## config.mk

```make
export PLATFORM = asap7
export DESIGN_NAME = pipeline_dmem_stall_unit
export DESIGN_NICKNAME = d
export VERILOG_FILES = /design/src/rtl/pipeline_dmem_stall_unit_pkg.sv /design/src/rtl/pipeline_dmem_stall_unit_lane_align.sv /design/src/rtl/pipeline_dmem_stall_unit.sv
export SDC_FILE = /design/constraint.sdc
export NUM_CORES = 1
export LEC_CHECK = 0
export ABC_CLOCK_PERIOD_IN_PS = 330
export BUFFER_PORTS_ARGS = -buffer_cell BUFx2_ASAP7_75t_R
export CAP_MARGIN = 20
export CORE_ASPECT_RATIO = 0.5
export CORE_MARGIN = 1
export CORE_UTILIZATION = 47
export CORNER = TC
export DETAILED_ROUTE_END_ITERATION = 7
export PLACE_DENSITY_LB_ADDON = 0.1
export SYNTH_ARGS = -nofsm -noshare
export SYNTH_HDL_FRONTEND = slang
export SYNTH_SLANG_ARGS = --single-unit
export TNS_END_PERCENT = 5
```

## constraint.sdc

```tcl
# times in ps, capacitances in fF
create_clock -name clock -period 330 [get_ports clock]
set_input_delay 49.5 -clock clock [delete_from_list [all_inputs] [get_ports clock]]
set_output_delay 49.5 -clock clock [all_outputs]
set_load 1 [all_outputs]
```

## src/rtl/pipeline_dmem_stall_unit_pkg.sv

```systemverilog
// rtl/pipeline_dmem_stall_unit_pkg.sv - shared access-size codes and FSM encodings for the MEM-stage data-memory unit
package pipeline_dmem_stall_unit_pkg;

    // funct3 access-size codes (RISC-V load/store encoding)
    localparam logic [2:0] MEM_BYTE   = 3'b000;
    localparam logic [2:0] MEM_HALF   = 3'b001;
    localparam logic [2:0] MEM_WORD   = 3'b010;
    localparam logic [2:0] MEM_BYTE_U = 3'b100;
    localparam logic [2:0] MEM_HALF_U = 3'b101;

    // Access FSM: IDLE issues, WAIT holds the request, DONE holds the result
    typedef enum logic [1:0] {
        ST_IDLE = 2'b00,
        ST_WAIT = 2'b01,
        ST_DONE = 2'b10
    } dmem_state_t;

endpackage

```

## src/rtl/pipeline_dmem_stall_unit_lane_align.sv

```systemverilog
// rtl/pipeline_dmem_stall_unit_lane_align.sv - byte-lane steering, load extension and access legality check
module dmem_lane_align
    import pipeline_dmem_stall_unit_pkg::*;
(
    input  logic [2:0]  funct3,
    input  logic        is_store,
    input  logic [1:0]  byte_offset,
    input  logic [31:0] write_data,
    input  logic [31:0] read_data,
    output logic [3:0]  byte_enable,
    output logic [31:0] lane_write_data,
    output logic [31:0] load_data,
    output logic        access_bad
);

    logic [31:0] shifted_read;

    // Read word is shifted down so the addressed byte/half sits at bit 0.
    assign shifted_read = read_data >> {byte_offset, 3'b000};

    // Decode size: lanes, replicated store data, extended load data, legality
    always_comb begin
        byte_enable     = 4'b0000;
        lane_write_data = 32'h0000_0000;
        load_data       = 32'h0000_0000;
        access_bad      = 1'b0;
        case (funct3)
            MEM_BYTE, MEM_BYTE_U: begin
                byte_enable     = 4'b0001 << byte_offset;
                lane_write_data = {4{write_data[7:0]}};
                if (funct3 == MEM_BYTE) begin
                    load_data = {{24{shifted_read[7]}}, shifted_read[7:0]};
                end else begin
                    load_data = {24'h00_0000, shifted_read[7:0]};
                end
                access_bad = is_store && (funct3 == MEM_BYTE_U);
            end
            MEM_HALF, MEM_HALF_U: begin
                byte_enable     = byte_offset[1] ? 4'b1100 : 4'b0011;
                lane_write_data = {2{write_data[15:0]}};
                if (funct3 == MEM_HALF) begin
                    load_data = {{16{shifted_read[15]}}, shifted_read[15:0]};
                end else begin
                    load_data = {16'h0000, shifted_read[15:0]};
                end
                access_bad = byte_offset[0] || (is_store && (funct3 == MEM_HALF_U));
            end
            MEM_WORD: begin
                byte_enable     = 4'b1111;
                lane_write_data = write_data;
                load_data       = read_data;
                access_bad      = (byte_offset != 2'b00);
            end
            default: begin
                access_bad = 1'b1;
            end
        endcase
        // An illegal access never drives lanes, even though the request is also gated.
        if (access_bad) begin
            byte_enable = 4'b0000;
        end
    end

endmodule

```

## src/rtl/pipeline_dmem_stall_unit.sv

```systemverilog
// rtl/pipeline_dmem_stall_unit.sv - MEM-stage data-memory access unit with stall, timeout and fault reporting
module pipeline_dmem_stall_unit
    import pipeline_dmem_stall_unit_pkg::*;
#(
    parameter int TIMEOUT_CYCLES = 255,
    parameter int COUNT_WIDTH    = 8
) (
    input  logic        clock,
    input  logic        reset,
    input  logic        mem_read_enable,
    input  logic        mem_write_enable,
    input  logic [31:0] mem_address,
    input  logic [31:0] mem_write_data,
    input  logic [2:0]  mem_funct3,
    input  logic        advance,
    output logic        want_stall,
    output logic [31:0] mem_read_data,
    output logic        access_fault,
    output logic        bus_valid,
    output logic        bus_write,
    output logic [31:0] bus_address,
    output logic [3:0]  bus_byte_enable,
    output logic [31:0] bus_write_data,
    input  logic        bus_ready,
    input  logic [31:0] bus_read_data
);

    localparam logic [COUNT_WIDTH-1:0] TIMEOUT_VAL = COUNT_WIDTH'(TIMEOUT_CYCLES);
    localparam logic                   TIMEOUT_EN  = (TIMEOUT_CYCLES != 0);
    localparam logic [COUNT_WIDTH-1:0] COUNT_ONE   = COUNT_WIDTH'(1);
    localparam logic [COUNT_WIDTH-1:0] COUNT_MAX   = {COUNT_WIDTH{1'b1}};

    dmem_state_t            state_q, state_d;
    logic [COUNT_WIDTH-1:0] count_q, count_d;
    logic [31:0]            rdata_q, rdata_d;
    logic                   fault_q, fault_d;

    logic        op;
    logic        bad;
    logic        align_bad;
    logic [31:0] load_data;

    dmem_lane_align u_lane_align (
        .funct3          (mem_funct3),
        .is_store        (mem_write_enable),
        .byte_offset     (mem_address[1:0]),
        .write_data      (mem_write_data),
        .read_data       (bus_read_data),
        .byte_enable     (bus_byte_enable),
        .lane_write_data (bus_write_data),
        .load_data       (load_data),
        .access_bad      (align_bad)
    );

    assign op  = mem_read_enable | mem_write_enable;
    assign bad = align_bad | (mem_read_enable & mem_write_enable);

    // Bus side is combinational from the MEM inputs, which the stall holds stable.
    assign bus_write   = mem_write_enable;
    assign bus_address = {mem_address[31:2], 2'b00};
    assign bus_valid   = op & ~bad & ((state_q == ST_IDLE) | (state_q == ST_WAIT));
    assign want_stall  = op & (state_q != ST_DONE);

    assign mem_read_data = rdata_q;
    assign access_fault  = fault_q;

    // State, timeout counter and registered response
    always_ff @(posedge clock) begin
        if (reset) begin
            state_q <= ST_IDLE;
            count_q <= '0;
            rdata_q <= 32'h0000_0000;
            fault_q <= 1'b0;
        end else begin
            state_q <= state_d;
            count_q <= count_d;
            rdata_q <= rdata_d;
            fault_q <= fault_d;
        end
    end

    // Next-state: issue, wait with timeout, hold result until the instruction advances
    always_comb begin
        state_d = state_q;
        count_d = count_q;
        rdata_d = rdata_q;
        fault_d = fault_q;
        case (state_q)
            ST_IDLE: begin
                if (op) begin
                    if (bad) begin
                        fault_d = 1'b1;
                        state_d = ST_DONE;
                    end else if (bus_ready) begin
                        if (mem_read_enable) begin
                            rdata_d = load_data;
                        end
                        fault_d = 1'b0;
                        state_d = ST_DONE;
                    end else begin
                        count_d = COUNT_ONE;
                        state_d = ST_WAIT;
                    end
                end
            end
            ST_WAIT: begin
                // A response on the timeout cycle still completes cleanly.
                if (bus_ready) begin
                    if (mem_read_enable) begin
                        rdata_d = load_data;
                    end
                    fault_d = 1'b0;
                    state_d = ST_DONE;
                end else if (TIMEOUT_EN && (count_q == TIMEOUT_VAL)) begin
                    fault_d = 1'b1;
                    state_d = ST_DONE;
                end else if (count_q != COUNT_MAX) begin
                    count_d = count_q + COUNT_ONE;
                end
            end
            ST_DONE: begin
                // Returning to IDLE lets the next instruction start fresh; no reissue.
                if (advance) begin
                    state_d = ST_IDLE;
                end
            end
            default: begin
                state_d = ST_IDLE;
            end
        endcase
    end

endmodule

```

## asap7_excerpts/config.mk

```make
# Excerpt of asap7/config.mk
# A value set with ?= is a default, which the design's own settings replace.
export DONT_USE_CELLS          = *x1p*_ASAP7* *xp*_ASAP7*
export DONT_USE_CELLS          += SDF* ICG*
export IO_PLACER_H             ?= M4
export IO_PLACER_V             ?= M5
export PLACE_DENSITY ?= 0.60
export MIN_ROUTING_LAYER       ?= M2
export MIN_CLK_ROUTING_LAYER   ?= M4
export MAX_ROUTING_LAYER       ?= M7
```

## asap7_excerpts/tech.lef

```lef
# Excerpt of asap7/lef/asap7_tech_1x_201209.lef
LAYER M1
  TYPE ROUTING ;
  DIRECTION VERTICAL ;
  PITCH 0.036 ;
  WIDTH 0.018 ;
END M1
LAYER M2
  TYPE ROUTING ;
  DIRECTION HORIZONTAL ;
  WIDTH 0.018 ;
  PITCH 0.045 0.036 ;
END M2
LAYER M3
  TYPE ROUTING ;
  DIRECTION VERTICAL ;
  PITCH 0.036 ;
  WIDTH 0.018 ;
END M3
LAYER M4
  TYPE ROUTING ;
  DIRECTION HORIZONTAL ;
  PITCH 0.048 ;
  WIDTH 0.024 ;
END M4
LAYER M5
  TYPE ROUTING ;
  DIRECTION VERTICAL ;
  PITCH 0.048 ;
  WIDTH 0.024 ;
END M5
LAYER M6
  TYPE ROUTING ;
  DIRECTION HORIZONTAL ;
  PITCH 0.064 ;
  WIDTH 0.032 ;
END M6
LAYER M7
  TYPE ROUTING ;
  DIRECTION VERTICAL ;
  PITCH 0.064 ;
  WIDTH 0.032 ;
  TYPE ROUTING ;
  DIRECTION VERTICAL ;
END M7
# Excerpt of asap7/lef/asap7sc7p5t_28_R_1x_220121a.lef
SITE asap7sc7p5t
  CLASS CORE ;
  SIZE 0.054 BY 0.270 ;
END asap7sc7p5t
```

## asap7_excerpts/setRC.tcl

```tcl
# Excerpt of asap7/setRC.tcl
# kohm/um and fF/um, for estimates until the routed wires are extracted.
set_layer_rc -layer M2 -resistance 4.62311E-02 -capacitance 1.84542E-01
set_layer_rc -layer M3 -resistance 3.63251E-02 -capacitance 1.53955E-01
set_layer_rc -layer M4 -resistance 2.03083E-02 -capacitance 1.89434E-01
set_layer_rc -layer M5 -resistance 1.93005E-02 -capacitance 1.71593E-01
set_layer_rc -layer M6 -resistance 1.18619E-02 -capacitance 1.76146E-01
set_layer_rc -layer M7 -resistance 1.25311E-02 -capacitance 1.47030E-01
set_wire_rc -signal -resistance 3.23151E-02 -capacitance 1.73323E-01
set_wire_rc -clock -resistance 5.13971E-02 -capacitance 1.44549E-01
```

## asap7_excerpts/cells.lib

```liberty
/* Parts of the Liberty data used for synthesis and timing (excerpt, values as in the source).
   Cells: for some kinds of gate, the type with the most total area after synthesis (run 1). It also
   covers part of the worst setup path after synthesis (run 1). Some of that path's arcs have their
   delay table, in full. Units and nominal conditions, the same in each file, are given once. Other
   cells, attributes and tables are omitted. */
/* asap7/lib/NLDM/asap7sc7p5t_AO_RVT_TT_nldm_211120.lib.gz */
library (asap7sc7p5t_AO_RVT_TT_nldm_211120) {
  delay_model : table_lookup;
  capacitive_load_unit (1,ff);
  leakage_power_unit : "1pW";
  time_unit : "1ps";
  voltage_unit : "1V";
  input_threshold_pct_fall : 50;
  input_threshold_pct_rise : 50;
  nom_temperature : 25;
  nom_voltage : 0.7;
  output_threshold_pct_fall : 50;
  output_threshold_pct_rise : 50;
  slew_lower_threshold_pct_fall : 10;
  slew_lower_threshold_pct_rise : 10;
  slew_upper_threshold_pct_fall : 90;
  slew_upper_threshold_pct_rise : 90;
  operating_conditions (PVT_0P7V_25C) {
    process : 1;
    temperature : 25;
    voltage : 0.7;
  }
  cell (AO21x1_ASAP7_75t_R) {
    area : 0.08748;
    leakage_power () {
      value : 121.333;
    }
    pin (Y) {
      direction : output;
      function : "(A1 * A2) + (B)";
    }
    pin (A1) {
      direction : input;
      capacitance : 0.556025;
      rise_capacitance : 0.556025;
      fall_capacitance : 0.547479;
    }
    pin (A2) {
      direction : input;
      capacitance : 0.57002;
      rise_capacitance : 0.57002;
      fall_capacitance : 0.56961;
    }
    pin (B) {
      direction : input;
      capacitance : 0.570737;
      rise_capacitance : 0.56451;
      fall_capacitance : 0.570737;
    }
  }
}
/* asap7/lib/NLDM/asap7sc7p5t_INVBUF_RVT_TT_nldm_220122.lib.gz */
library (asap7sc7p5t_INVBUF_RVT_TT_nldm_211120) {
  lu_table_template (delay_template_7x7_x1) {
    variable_1 : input_net_transition;
    variable_2 : total_output_net_capacitance;
  }
  cell (BUFx2_ASAP7_75t_R) {
    area : 0.0729;
    leakage_power () {
      value : 136.426;
    }
    pin (Y) {
      direction : output;
      function : "A";
      timing () {
        related_pin : "A";
        timing_sense : positive_unate;
        timing_type : combinational;
        cell_rise (delay_template_7x7_x1) {
          index_1 ("5, 10, 20, 40, 80, 160, 320");
          index_2 ("1.44, 2.88, 5.76, 11.52, 23.04, 46.08, 92.16");
          values ( \
            "17.1391, 20.4947, 26.5415, 38.1179, 60.9729, 106.576, 197.685", \
            "18.9382, 22.2233, 28.3809, 39.8884, 62.7182, 108.327, 199.436", \
            "22.2077, 25.515, 31.5351, 43.0399, 65.9169, 111.526, 202.637", \
            "27.6291, 31.04, 37.1229, 48.6769, 71.4952, 117.088, 208.215", \
            "34.9755, 38.488, 44.615, 56.2311, 79.1033, 124.755, 215.846", \
            "44.65, 48.4698, 54.6971, 66.3408, 89.2373, 135.164, 226.117", \
            "56.8816, 61.3067, 67.9985, 79.7046, 102.412, 148.057, 239.265" \
          );
        }
      }
    }
    pin (A) {
      direction : input;
      capacitance : 0.534279;
      rise_capacitance : 0.534279;
      fall_capacitance : 0.53423;
    }
  }
}
/* asap7/lib/NLDM/asap7sc7p5t_OA_RVT_TT_nldm_211120.lib.gz */
library (asap7sc7p5t_OA_RVT_TT_nldm_211120) {
  lu_table_template (delay_template_7x7_x1) {
    variable_1 : input_net_transition;
    variable_2 : total_output_net_capacitance;
  }
  cell (OA21x2_ASAP7_75t_R) {
    area : 0.10206;
    pin (Y) {
      direction : output;
      function : "(A1 * B) + (A2 * B)";
      timing () {
        related_pin : "A2";
        timing_sense : positive_unate;
        timing_type : combinational;
        cell_rise (delay_template_7x7_x1) {
          index_1 ("5, 10, 20, 40, 80, 160, 320");
          index_2 ("1.44, 2.88, 5.76, 11.52, 23.04, 46.08, 92.16");
          values ( \
            "20.4887, 24.1613, 30.5242, 42.2934, 65.2524, 110.895, 202.052", \
            "21.9589, 25.6327, 31.9927, 43.7654, 66.7226, 112.372, 203.535", \
            "25.0815, 28.7889, 35.1427, 46.9353, 69.8954, 115.543, 206.698", \
            "30.4579, 34.2161, 40.6171, 52.3912, 75.3931, 120.895, 212.078", \
            "37.5219, 41.3087, 47.7612, 59.6693, 82.7728, 128.479, 219.645", \
            "46.9983, 50.9958, 57.5729, 69.4294, 92.5003, 138.457, 229.699", \
            "59.203, 63.6629, 70.8794, 82.654, 105.725, 151.373, 243.092" \
          );
        }
      }
    }
    pin (A1) {
      direction : input;
      capacitance : 0.554684;
      rise_capacitance : 0.547145;
      fall_capacitance : 0.554684;
    }
    pin (A2) {
      direction : input;
      capacitance : 0.584891;
      rise_capacitance : 0.583924;
      fall_capacitance : 0.584891;
    }
    pin (B) {
      direction : input;
      capacitance : 0.572654;
      rise_capacitance : 0.572654;
      fall_capacitance : 0.565111;
    }
  }
}
/* asap7/lib/NLDM/asap7sc7p5t_SEQ_RVT_TT_nldm_220123.lib */
library (asap7sc7p5t_SEQ_RVT_TT_nldm_220123) {
  cell (DFFHQNx1_ASAP7_75t_R) {
    area : 0.2916;
    leakage_power () {
      value : 229.737;
    }
    pin (QN) {
      direction : output;
      function : "IQN";
    }
    pin (CLK) {
      direction : input;
      capacitance : 0.474736;
      rise_capacitance : 0.474467;
      fall_capacitance : 0.474736;
    }
    pin (D) {
      direction : input;
      capacitance : 0.558822;
      rise_capacitance : 0.558822;
      fall_capacitance : 0.555706;
    }
    ff (IQN,IQNN) {
      clocked_on : "CLK";
      next_state : "!D";
    }
  }
}
/* asap7/lib/NLDM/asap7sc7p5t_SIMPLE_RVT_TT_nldm_211120.lib.gz */
library (asap7sc7p5t_SIMPLE_RVT_TT_nldm_211120) {
  lu_table_template (delay_template_7x7_x1) {
    variable_1 : input_net_transition;
    variable_2 : total_output_net_capacitance;
  }
  cell (AND2x2_ASAP7_75t_R) {
    area : 0.08748;
    pin (Y) {
      direction : output;
      function : "(A * B)";
      timing () {
        related_pin : "B";
        timing_sense : positive_unate;
        timing_type : combinational;
        cell_rise (delay_template_7x7_x1) {
          index_1 ("5, 10, 20, 40, 80, 160, 320");
          index_2 ("1.44, 2.88, 5.76, 11.52, 23.04, 46.08, 92.16");
          values ( \
            "19.3874, 22.9997, 29.2926, 41.028, 63.9819, 109.645, 200.823", \
            "21.042, 24.6474, 30.9179, 42.684, 65.5665, 111.298, 202.421", \
            "24.0901, 27.6689, 33.958, 45.7099, 68.6626, 114.338, 205.529", \
            "29.1856, 32.8519, 39.2134, 50.9233, 73.883, 119.549, 210.757", \
            "35.9253, 39.6315, 46.0417, 57.8838, 80.9535, 126.654, 217.862", \
            "44.7857, 48.6958, 55.1477, 66.9493, 90.0904, 136.087, 227.247", \
            "55.5272, 59.9823, 66.7524, 78.5316, 101.355, 147.208, 238.648" \
          );
        }
      }
    }
    pin (A) {
      direction : input;
      capacitance : 0.483326;
      rise_capacitance : 0.483326;
      fall_capacitance : 0.470103;
    }
    pin (B) {
      direction : input;
      capacitance : 0.526322;
      rise_capacitance : 0.526025;
      fall_capacitance : 0.526322;
    }
  }
}
```

# After elaboration in Yosys (flattened, before gate mapping)
# Index checks and enable logic that the tools add are counted.
[totals]
reg_bits = 43
inputBits = 105
output_inout_bits = 104
elab_cells = 79
[classes]
n_addsub = 1
n_eq_ne = 18
shift = 2
muxes = 33
bitwise_logic = 8
reduce_logical = 13
[op_table]
columns = ["cell", "n"]
rows = [
  ["32-bit 2-to-1 mux", 6],
  ["32-bit case mux with 3 select lines", 2],
  ["32-bit case mux with 2 select lines", 1],
  ["8-bit 2-to-1 mux", 6],
  ["32-bit by 5-bit right shift with 16-bit output", 1],
  ["8-bit case mux with 2 select lines", 1],
  ["2-bit inequality test, second input constant", 7],
  ["2-bit 2-to-1 mux", 6],
  ["4-bit case mux with 3 select lines", 1],
  ["8-bit by 1-bit adder with 8-bit output, second input constant", 1],
  ["8-bit == test, second input constant", 1],
  ["4-bit 2-to-1 mux", 2],
  ["8-bit inequality test, second input constant", 1],
  ["7-bit AND reduction", 1],
  ["3-bit == test, second input constant", 2],
  ["2-bit case mux with 3 select lines", 1],
  ["3-bit AND reduction", 2],
  ["1-bit 2-to-1 mux", 5],
  ["1-bit AND", 4],
  ["4-bit AND reduction", 1],
  ["2-bit nonzero test", 2],
  ["2-bit OR reduction", 2],
  ["1-bit by 2-bit << shifter with 4-bit output, first input constant", 1],
  ["3-bit by 1-bit == test with 1-bit output, second input constant", 1],
  ["14 further kinds", 17],
]

# Depth between registers and ports, before layout
# Gate-level depths: netlist (run 1).
[depth]
depth_word = 8
ltp_mapped = 8
mapped_depth_nobuf = 5

# By module
# From an unflattened synthesis (run 1), not the netlist that was laid out.
[unflattened]
hier_cells = 448
hier_area_um2 = 50.884
[by_module_without_submodules]
columns = ["mod", "n_inst", "cells_per_inst", "area_each_um2", "seq_area_each_um2"]
rows = [
  ["pipeline_dmem_stall_unit", 1, 265, 32.193, 12.539],
  ["dmem_lane_align", 1, 183, 18.692, 0.000],
]

# Least setup slack after synthesis (run 1)
# No wires, ideal clock.
[synth_path]
path_type = "input to output"
startpoint = "input port mem_funct3[0]"
endpoint = "output port bus_byte_enable[1]"
arrival_time_ps = 222.5
required_ps = 280.5
setup_slack_ps = 58.0
stages = 6
n_path_buf = 2
cell_sequence = "INVx1 -> AND3x1 -> BUFx2 -> BUFx2 -> AND2x2 -> OA21x2"
[synth_between]
elab_chain_cells = 5
word_cells_on_any_way = 13
cone_classes = "eq/ne (4); mux (3); reduce/logical (6)"
[synth_lines]
columns = ["element", "line_no", "source"]
rows = [
  ["start, declared", "pipeline_dmem_stall_unit.sv:14", "input logic [2:0] mem_funct3,"],
  ["3-bit == test", "pipeline_dmem_stall_unit_lane_align.sv:27, pipeline_dmem_stall_unit_lane_align.sv:46", ""],
  ["1-bit logical AND", "pipeline_dmem_stall_unit_lane_align.sv:46", "access_bad = byte_offset[0] || (is_store && (funct3 == MEM_HALF_U));"],
  ["1-bit logical OR", "pipeline_dmem_stall_unit_lane_align.sv:46", ""],
  ["1-bit case mux with 3 select lines", "pipeline_dmem_stall_unit_lane_align.sv:27", "case (funct3)"],
  ["4-bit 2-to-1 mux *", "pipeline_dmem_stall_unit_lane_align.sv:59", "if (access_bad) begin"],
  ["end, declared", "pipeline_dmem_stall_unit.sv:22", "output logic [3:0] bus_byte_enable,"],
]
# Every way passes the cells marked *; elsewhere a longest branch is shown, timed or not.

# Worst setup path after layout (run 1)
[layout_path]
startpoint = "input port mem_funct3[2]"
endpoint = "output port bus_byte_enable[2]"
# The elaborated chain is that of the path after synthesis.

# The excerpt's cells in the synthesized netlist (run 1)
[synth_cells_by_type]
columns = ["cell", "n", "area_um2"]
rows = [
  ["DFFHQNx1", 43, 12.539],
  ["AO21x1", 51, 4.461],
  ["BUFx2", 57, 4.155],
  ["AND2x2", 38, 3.324],
  ["OA21x2", 10, 1.021],
  ["other types (25)", 233, 22.643],
  ["total", 432, 48.143],
]

# Cell delays on the worst setup path before layout (run 1)
# No wires, ideal clock.
[synth_path_start]
path_type = "input to output"
input_arrival_ps = 49.5
[synth_path_arcs]
columns = ["cell", "pins", "edges", "input_transition_ps", "fanout", "load_cap_fF", "cell_delay_ps"]
rows = [
  ["INVx1", "A->Y", "fall->rise", 0.0, 10, 5.17, 22.9],
  ["AND3x1", "A->Y", "rise->rise", 47.3, 4, 2.20, 39.4],
  ["BUFx2", "A->Y", "rise->rise", 25.9, 10, 5.48, 32.6],
  ["BUFx2", "A->Y", "rise->rise", 27.9, 10, 5.66, 33.5],
  ["AND2x2", "B->Y", "rise->rise", 28.7, 1, 0.58, 24.2],
  ["OA21x2", "A2->Y", "rise->rise", 8.7, 1, 1.00, 20.5],
]
[synth_capture]
arrival_time_ps = 222.5
required_ps = 280.5
setup_slack_ps = 58.0

==> results by group, run 1 <==
Placed design
  • Placed Instance Area: 57.10 µm²
  • Placed Instances: 584
  • Post-DP HPWL: roughly 1 mm
  • # port buffers: 146
  • GPL Wtd Cong: approximately 0.58

Status
  • Status: finished, final reports clean

Synth
  • Avg Cell Area, Syn: 0.1114 µm²
  • YS warnings: 1
  • Synth Register Bits: 43
  • Synth top area cells: DFFHQNx1 (26%), AO21x1 (9.3%), BUFx2 (8.6%)
  • Post-Syn Area: 48.14 µm²
  • Mapped Cells: roughly 430
  • Post-synthesis cell type count: 30
  • Area leader, netlist: DFFHQNx1
  • Post-synthesis sequential area ratio: 26.04%
  • Synth top area share: 26.04%

Routing
  • Routed wl M4: ~180 µm
  • Total number of vias: 4446
  • Via density: 7.510
  • Final wirelength: ~1.3 mm
  • DR DRC count: 0
  • Detailed Route Iter0 Violations: 136
  • Final ANT Viol Nets: 0
  • M3 WL post-DR: 552 µm
  • Routed length on M2: 442 µm
  • First-pass DRT Iterations: 5
  • Wire per inst: roughly 2.2 µm

Min path
  • HP Class: in2reg
  • HP Start: reset
  • WHS Path Cells: 2

Global routing
  • First-pass GRT wire length: 2.012 mm
  • Grt total ovfl: 0
  • GR Util All Layers: 10.31%
  • Vias in the first global route: between 4000 and 5000
  • Largest net degree at the start of global routing: 35

Clock tree
  • CTS sink cnt: 43
  • Worst-path clk slew: 26 ps
  • CTS resizes: 0
  • Setup bufs post-CTS: 0
  • Clk Latency, worst-skew pair: 57 ps
  • Root buf cell: BUFx4
  • H-tree depth: 2
  • CTS tree: built
  • Clk buf depth: 2
  • CTS Hold Bufs: 0
  • CTS Buf Count: 5

Floorplanning
  • Die Ht: approximately 9.2 µm
  • Initial Util: 48.11%
  • Core ar.: between 100 and 150 µm²
  • FP Rows: 26
  • Die width: 16.31 µm
  • Die footprint: around 150 µm²
  • IO Pins: 209

Setup path
  • Critical path arrival: 253 ps
  • R2R Path End: mem_read_data[10]$_SDFFE_PP0P_
  • Reg2Reg Depth: 6
  • R2R Path Start: state_q[0]$_SDFFE_PP0P_
  • Worst Setup End Kind: output pin
  • Critical path peak fanout: 13
  • Startpoint types: input pin
  • Worst setup startpoint: mem_funct3[2]
  • WP data required: 281 ps
  • R2r setup slk: 55 ps
  • Crit path kind: in2out
  • Crit path to: bus_byte_enable[2]

Timing
  • Final hold viol count: 0
  • Fin crit period: between 300 and 400 ps
  • Final Cycle Share: 91.54%
  • Final setup viols: 0
  • Slew Viols, Final: 0
  • Max Fclk: 3310 MHz
  • Worst rel slew slack: 61.91%
  • Setup TNS: 0 ps
  • Layout Skew: 3.776 ps
  • Worst-margin pin slew: 121.9 ps
  • Unrepaired setup endpoints after global routing: no

Final layout
  • # fillers: between 600 and 700
  • Share of layout cells above drive strength 1: 47.41%
  • Final Cell Area: 58.32 µm²
  • Finished Layout Cells: 592
  • Utilization after layout: between 50% and 60%
  • Nets: 644
  • Diodes inserted: 0
  • Synth-to-layout area growth: 21.14%

Power and ir drop
  • Pwr per Cell Area: 6955 nW/µm²
  • Leakage: 53.23 nW
  • VDD IR max: 1876 µV

Run
  • Max Cap Viol: 0
layer usage:
metal | track usage, % | share of wire (%) | up-vias
M2 | 21.00 | 34 | 2215
M5 | 6.040 | 8.7 | 0
M4 | 5.879 | 14 | 162
M1 | - | - | 1707
M6 | 0 | 0 | 0
M7 | 0 | 0 | -
M3 | 18.06 | 43 | 362
registers in the layout, indices dropped and copies added, names as in the netlist:
| signal | count |
|---|---|
| access_fault | 1 |
| count_q | 8 |
| mem_read_data | 32 |
| state_q | 2 |
cell families after synthesis:
group                  count (synthesis)  share of synthesized area, %
AO/OA/AOI/OAI                        156                         37.07
AND/OR/NAND/NOR                      120                         22.26
buffers and inverters                111                         14.20
flip-flops                            43                         26.04
XOR/XNOR                               1                        0.3331
other                                  1                       0.09085
worst min path at each step:
stage | endpoint | slack [ps]
finish | count_q[5]$_SDFFE_PP0P_ | 16
CTS | count_q[2]$_SDFFE_PP0P_ | 15
floorplan | count_q[5]$_SDFFE_PP0P_ | 63
global placement | count_q[5]$_SDFFE_PP0P_ | 66
detailed placement | count_q[5]$_SDFFE_PP0P_ | 65
global route | count_q[2]$_SDFFE_PP0P_ | 15
cell usage after synthesis:
cell and n:
AND2x2 38, AND3x1 10, AND4x1 4, AO211x2 1, AO21x1 51, AO21x2 1, AO221x1 9, AO22x1 25
AO32x1 17, AOI211x1 6, AOI221x1 1, BUFx2 57, BUFx3 1, BUFx4f 1, BUFx6f 2, DFFHQNx1 43
INVx1 50, NAND2x1 41, NOR2x1 9, NOR3x1 1, OA211x2 29, OA21x2 10, OA22x2 3, OAI21x1 2
OAI22x1 1, OR2x2 5, OR3x1 6, OR4x1 6, TIELOx1 1, XNOR2x2 1
cell usage in the layout (no fill, tap or decap), types with 2 or more instances in the layout:
master / instances
OR2x2: 5
OR4x1: 6
TIELOx1: 2
OAI21x1: 2
AND2x2: 38
BUFx6f: 3
AND3x1: 10
AOI211x1: 6
AO21x1: 51
BUFx3: 11
BUFx2: 147
AO22x1: 25
AO32x1: 17
INVx1: 50
DFFHQNx1: 43
AND4x1: 4
OA21x2: 10
AO221x1: 9
OR3x1: 6
NAND2x1: 41
OA211x2: 29
NOR2x1: 9
OA22x2: 3
BUFx4: 5
cell type report:
class	instances	area, µm²	area share [%]
Sequential cell	43	12.54	21.50
Tap cell	52	1.516	2.600
Timing Repair Buffer	160	12.04	20.65
Inverter	50	2.187	3.750
Multi-Input combinational cell	277	28.72	49.25
Tie cell	2	0.08748	0.1500
Clock buffer	8	1.225	2.100
power breakdown:
part	total (mW)	internal, mW	switching (mW)
sequential	0.166	0.161	0.00504
combinational	0.113	0.0598	0.0532
clock	0.126	0.0732	0.0531
worst max-delay path, stage by stage:
cell and delay (ps):
BUFx2 24, INVx1 24, AND3x1 50, BUFx3 39, AO21x1 24, AND2x2 19, BUFx2 19
per-stage QoR:
step | power, mW | hold slack, ps | setup WS (ps)
2_1_floorplan | 0.2501 | 62.72 | 57.96
3_3_place_gp | 0.2856 | 65.78 | 26.06
3_5_place_dp | 0.2853 | 65.34 | 25.34
4_1_cts | 0.4072 | 15.29 | 30.72
5_1_grt | 0.4165 | 14.56 | 18.85
6_report | 0.4056 | 15.56 | 27.92
Note: power is estimated with default switching activity, not from simulation.
==> run 2, diff against run 1 <==
- REMOVE_ABC_BUFFERS: unset -> 1
- SETUP_SLACK_MARGIN: unset -> 10.0
==> run 2 against run 1 <==
Cell area shrank 0.12%; non-clock buffer count shrank 1; sequential share of layout area is essentially flat; combinational power is essentially flat; die area is the same; final cell count shrank 0.17%; hold slack lost 2.0 ps; worst setup slack gained 2.0 ps; register-to-register slack lost 3 ps; global-route usage grew 0.36 points; critical endpoint is now bus_byte_enable[1].
==> results by group, run 2 (synthesis results as in run 1) <==
Routing
  • DR DRC count: 0 (unchanged)
  • Final wirelength: 1.353 mm (+5.0%)
  • Detailed Route Iter0 Violations: 132 (-2.9%)
  • Wire per inst: 2.289 µm (+5.1%)
  • Via density: 7.452 (-0.78%)
  • First-pass DRT Iterations: 4 (-1)
  • Total number of vias: 4404 (-0.94%)
  • Final ANT Viol Nets: 0 (unchanged)

Floorplanning
  • Die width: 16.31 µm (unchanged)
  • IO Pins: 209 (unchanged)
  • Initial Util: 48.11% (unchanged)
  • Die Ht: 9.157 µm (unchanged)
  • FP Rows: 26 (unchanged)
  • Core ar.: 100.1 µm² (unchanged)
  • Die footprint: 149.4 µm² (unchanged)

Setup path
  • Critical path peak fanout: 21 (+8)
  • Worst Setup End Kind: output pin
  • Critical path arrival: 251 ps (-2 ps)
  • Most frequent CP cell: BUFx2
  • Crit path kind: in2out
  • Reg2Reg Depth: 6 (unchanged)
  • R2R Path End: mem_read_data[13]$_SDFFE_PP0P_
  • WP data required: 281 ps (about the same)
  • Worst setup startpoint: mem_funct3[2]
  • Crit path max-delay cell type: AND3x1
  • Worst-path cell chain: BUFx2, INVx1, AND3x1, BUFx6f, AND2x2, OA21x2, BUFx2
  • Startpoint types: input pin
  • R2R Path Start: state_q[0]$_SDFFE_PP0P_
  • Crit path to: bus_byte_enable[1]
  • R2r setup slk: 52 ps (-3 ps)
  • Crit-path max cell delay: 49 ps (about the same)

Clock tree
  • Clk Latency, worst-skew pair: 58 ps (about the same)
  • CTS Hold Bufs: 0 (unchanged)
  • CTS Buf Count: 5 (unchanged)
  • H-tree depth: 2 (unchanged)
  • Clk buf depth: 2 (unchanged)
  • CTS resizes: 0 (unchanged)
  • Worst-path clk slew: 25 ps (about the same)
  • Setup bufs post-CTS: 0 (unchanged)
  • CTS sink cnt: 43 (unchanged)
  • Root buf cell: BUFx4
  • CTS tree: built

Final layout
  • # fillers: 604 (-0.82%)
  • Register area: 12.54 µm² (unchanged)
  • Multi-input logic area: 28.72 µm² (unchanged)
  • Max reg flops: 32 (unchanged)
  • Nets: 643 (-0.16%)
  • Synth-to-layout area growth: 20.99%
  • Most frequent cells in the layout: BUFx2 (146), AO21x1 (51), INVx1 (50), DFFHQNx1 (43), NAND2x1 (41)
  • Diodes inserted: 0 (unchanged)
  • Share of layout cells above drive strength 1: 47.31% (-0.098 points)
  • Commonest non-fill, non-tap cell in the layout: BUFx2

Timing
  • Final setup viols: 0 (unchanged)
  • Final Cycle Share: 90.93% (-0.61 points)
  • Worst-margin pin slew: 108.9 ps (-12.98 ps)
  • Worst rel slew slack: 65.96% (+4.1 points)
  • Unrepaired setup endpoints after global routing: no
  • Slew Viols, Final: 0 (unchanged)
  • Layout Skew: 2.638 ps (-1.138 ps)
  • Max Fclk: 3332 MHz (+0.67%)
  • Final hold viol count: 0 (unchanged)
  • Hold_ws: 13.53 ps (-2.031 ps)
  • Fin crit period: 300.1 ps (-2.001 ps)
  • Setup TNS: 0 ps (unchanged)

Placed design
  • GPL Wtd Cong: 0.5884 (+1.6%)
  • Post-DP HPWL: 1.074 mm (+6.6%)
  • # port buffers: 146 (unchanged)

Global routing
  • Grt total ovfl: 0 (unchanged)
  • GR Util All Layers: 10.67% (+0.36 points)
  • First-pass GRT wire length: 2.049 mm (+1.8%)
  • Vias in the first global route: 4271 (-2.4%)
  • Largest net degree at the start of global routing: 35 (unchanged)

Power and ir drop
  • Leakage: 53.13 nW (-0.18%)
  • VDD IR max: 1884 µV (+0.42%)
  • Pwr per Cell Area: 6880 nW/µm² (-1.1%)

Status
  • Status: finished, final reports clean

Run
  • Max Cap Viol: 0 (unchanged)

Min path
  • HP Class: in2reg
  • WHS Path Cells: 2 (unchanged)
-- run 2: cell types whose count changed in the layout (fill, tap and decap cells not counted) --
cell	change
BUFx4f	+2
BUFx2	-1
BUFx3	-1
BUFx6f	-1
-- run 2: power by group --
group | switching, mW | leakage (nW) | internal (mW)
logic | 0.0523 | 42.1 | 0.0597
registers | 0.00506 | 9.47 | 0.161
clock network | 0.0536 | 1.59 | 0.0686
-- run 2: worst min-delay path by stage --
stage | from | to | slack [ps]
after CTS | reset | count_q[2]$_SDFFE_PP0P_ | 14
after floorplan | reset | count_q[2]$_SDFFE_PP0P_ | 45
final | reset | count_q[2]$_SDFFE_PP0P_ | 14
after detailed placement | mem_read_data[0]$_SDFFE_PP0P_ | mem_read_data[0]$_SDFFE_PP0P_ | 66
after global placement | mem_read_data[5]$_SDFFE_PP0P_ | mem_read_data[5]$_SDFFE_PP0P_ | 66
after global routing | reset | count_q[2]$_SDFFE_PP0P_ | 14
-- run 2: worst max-delay path: cells and delay by family --
| family | cells | cell delay (ps) |
|---|---|---|
| buf+inv | 4 | 101 |
| simple gates | 2 | 75 |
| compound gates | 1 | 19 |
-- run 2: metrics by stage --
step	util, %	area (µm²)	total power, mW	std cells	worst slack (ps)
2_1_floorplan	-	43.54	0.2366	372	-76.48
3_3_place_gp	57.02	57.07	0.2853	583	38.26
3_5_place_dp	57.02	57.07	0.2848	583	33.51
4_1_cts	58.20	58.25	0.4017	591	33.06
5_1_grt	58.20	58.25	0.4112	591	22.10
6_report	58.20	58.25	0.4007	591	29.92
-- run 2: area by class of cell --
class	instances	area share (%)
Multi-Input combinational cell	277	49.31
Tap cell	52	2.603
Timing Repair Buffer	159	20.63
Clock buffer	8	2.028
Sequential cell	43	21.53
Tie cell	2	0.1502
Inverter	50	3.755
-- run 2: metal layers --
metal / up-vias / global-route usage, % / wire (µm)
M5: 32 / 3.833 / 83
M3: 330 / 17.90 / 538
M1: 1705 / - / -
M7: - / 0 / 0
M2: 2207 / 22.41 / 494
M6: 6 / 2.531 / 32
M4: 124 / 7.177 / 205
==> run 3, diff against run 2 <==
- CORE_MARGIN: 1 -> 2
- GPL_TIMING_DRIVEN: unset -> 0
==> run 3 against run 2 <==
Die area grew 37%; count of clock-buffer cells in the layout fell by 2; worst setup slack lost 24 ps; global-route usage down 2.1 points; combinational power about the same; register-to-register slack lost 26 ps; flip-flop and latch count unchanged; largest cell class unchanged.
==> results by group, run 3 (synthesis results as in run 1) <==
Clock tree
  • CTS sink cnt: 43 (unchanged)
  • CTS tree: built
  • Clk buf depth: 2 (unchanged)
  • H-tree depth: 2 (unchanged)
  • Root buf cell: BUFx4
  • CTS Buf Count: 5 (unchanged)
  • Worst-path clk slew: 28 ps (+2 ps)
  • CTS Hold Bufs: 0 (unchanged)
  • Clk Latency, worst-skew pair: 58 ps (about the same)

Global routing
  • Grt total ovfl: 0 (unchanged)
  • Vias in the first global route: 4178 (-2.2%)
  • GR Util All Layers: 8.550% (-2.1 points)
  • Largest net degree at the start of global routing: 38 (+8.6%)
  • First-pass GRT wire length: 2.217 mm (+8.2%)

Power and ir drop
  • Pwr per Cell Area: 6807 nW/µm² (-1.1%)
  • VDD IR max: 1812 µV (-3.8%)
  • Leakage: 53.73 nW (+1.1%)
  • Final Total Pwr: 394.8 µW (-1.5%)

Final layout
  • Register area: 12.57 µm² (+0.23%)
  • Synth-to-layout area growth: 20.47%
  • Multi-input logic area: 28.94 µm² (+0.76%)
  • Diodes inserted: 0 (unchanged)
  • Final Cell Area: 58.00 µm² (-0.43%)
  • Share of layout cells above drive strength 1: 47.75% (+0.44 points)
  • Commonest non-fill, non-tap cell in the layout: BUFx2
  • Most frequent cells in the layout: BUFx2 (146), AO21x1 (51), INVx1 (48), NAND2x1 (41), DFFHQNx1 (41)
  • Nets: 638 (-0.78%)
  • Max reg flops: 32 (unchanged)
  • # fillers: 592 (-2.0%)

Routing
  • Final wirelength: 1.526 mm (+13%)
  • First-pass DRT Iterations: 4 (unchanged)
  • Routed length on M2: 497 µm (+0.61%)
  • Detailed Route Iter0 Violations: 108 (-18%)
  • Wire per inst: 2.613 µm (+14%)
  • Via density: 7.627 (+2.3%)
  • Routed wl M4: 279 µm (+36%)
  • Total number of vias: 4454 (+1.1%)
  • Final ANT Viol Nets: 0 (unchanged)
  • M3 WL post-DR: 577 µm (+7.2%)
  • DR DRC count: 0 (unchanged)

Floorplanning
  • Die footprint: 204.3 µm² (+37%)
  • Core ar.: 96.23 µm² (-3.8%)
  • IO Pins: 209 (unchanged)
  • Die Ht: 11.16 µm (+22%)
  • FP Rows: 25 (-3.8%)
  • Die width: 18.31 µm (+12%)
  • Initial Util: 50.03% (+1.9 points)

Timing
  • Setup TNS: 0 ps (unchanged)
  • Worst-margin pin slew: 229.9 ps (+121.0 ps)
  • Unrepaired setup endpoints after global routing: yes
  • Fin crit period: 323.9 ps (+23.84 ps)
  • Final setup viols: 0 (unchanged)
  • Max Fclk: 3087 MHz (-7.4%)
  • Slew Viols, Final: 0 (unchanged)
  • Final Cycle Share: 98.16% (+7.2 points)
  • Layout Skew: 3.548 ps (+0.9097 ps)
  • Final hold viol count: 0 (unchanged)
  • Worst rel slew slack: 28.15% (-38 points)

Setup path
  • Startpoint types: input pin
  • WP data required: 281 ps (about the same)
  • Crit path kind: in2out
  • Critical path arrival: 274 ps (+24 ps)
  • Critical path peak fanout: 20 (-4.8%)
  • Worst Setup End Kind: output pin

Status
  • Status: finished, final reports clean

Run
  • Max Cap Viol: 0 (unchanged)

Min path
  • HP Class: in2reg

Placed design
  • Placed Instance Area: 56.34 µm² (-1.3%)
  • Post-DP HPWL: 1.182 mm (+10%)
  • GPL Wtd Cong: 0.5891 (+0.12%)
  • # port buffers: 146 (unchanged)
-- run 3: changes by cell type in the layout (fill, tap and decap cells not counted) --
cell	previous run	this run
BUFx3	10	3
DFFHQNx2	0	2
AND3x2	0	1
AND3x4	0	1
BUFx4f	2	0
INVx3	0	4
DFFHQNx1	43	41
BUFx10	1	2
AND3x1	10	9
INVx1	50	48
-- run 3: layout make-up --
type,count,area share [%]
Multi-Input combinational cell,278,49.90
Sequential cell,43,21.67
Tap cell,50,2.514
Clock buffer,6,1.634
Inverter,50,3.871
Clock inverter,2,0.2514
Tie cell,2,0.1508
Timing Repair Buffer,153,20.01
-- run 3: final timing paths --
check	slack, ps	to	cells after the start	start
setup reg to reg	25	mem_read_data[10]$_SDFFE_PP0P_	8	state_q[0]$_SDFFE_PP0P_
hold / removal	14	count_q[2]$_SDFFE_PP0P_	2	reset
setup / recovery	6	bus_write_data[15]	6	mem_funct3[0]
hold reg to reg	66	mem_read_data[2]$_SDFFE_PP0P_	2	mem_read_data[2]$_SDFFE_PP0P_
-- run 3: report_power, final --
| group | internal, mW | switching (mW) |
|---|---|---|
| clock | 0.0601 | 0.0565 |
| combinational | 0.0585 | 0.0533 |
| sequential | 0.161 | 0.00478 |
| total | 0.280 | 0.115 |
-- run 3: critical path, stage by stage --
cell    delay, ps
BUFx2          37
INVx3          35
AND3x4         51
OR2x2          37
AO32x1         35
BUFx2          22
-- run 3: timing repair --
action,4_1_cts,5_1_grt
setup endpoints to repair,52,18
gates resized for setup,8,0
pin swaps,1,0
setup buffers,2,1
cloned,1,0
-- run 3: layer usage --
| layer | track usage (%) | vias up |
|---|---|---|
| M1 | - | 1697 |
| M2 | 15.50 | 2226 |
| M3 | 13.73 | 359 |
| M4 | 7.950 | 132 |
| M5 | 4.462 | 34 |
| M6 | 1.641 | 6 |
| M7 | 0 | - |
-- run 3: per-stage QoR --
step	hold slack [ps]	setup WS [ps]	util, %	cells
3_3_place_gp	65.95	-179.7	57.82	568
5_1_grt	12.45	0.8376	60.27	584
3_5_place_dp	66.04	-110.5	58.55	572
2_1_floorplan	44.83	-76.48	-	372
4_1_cts	12.13	3.702	60.18	583
6_report	13.74	6.087	60.27	584
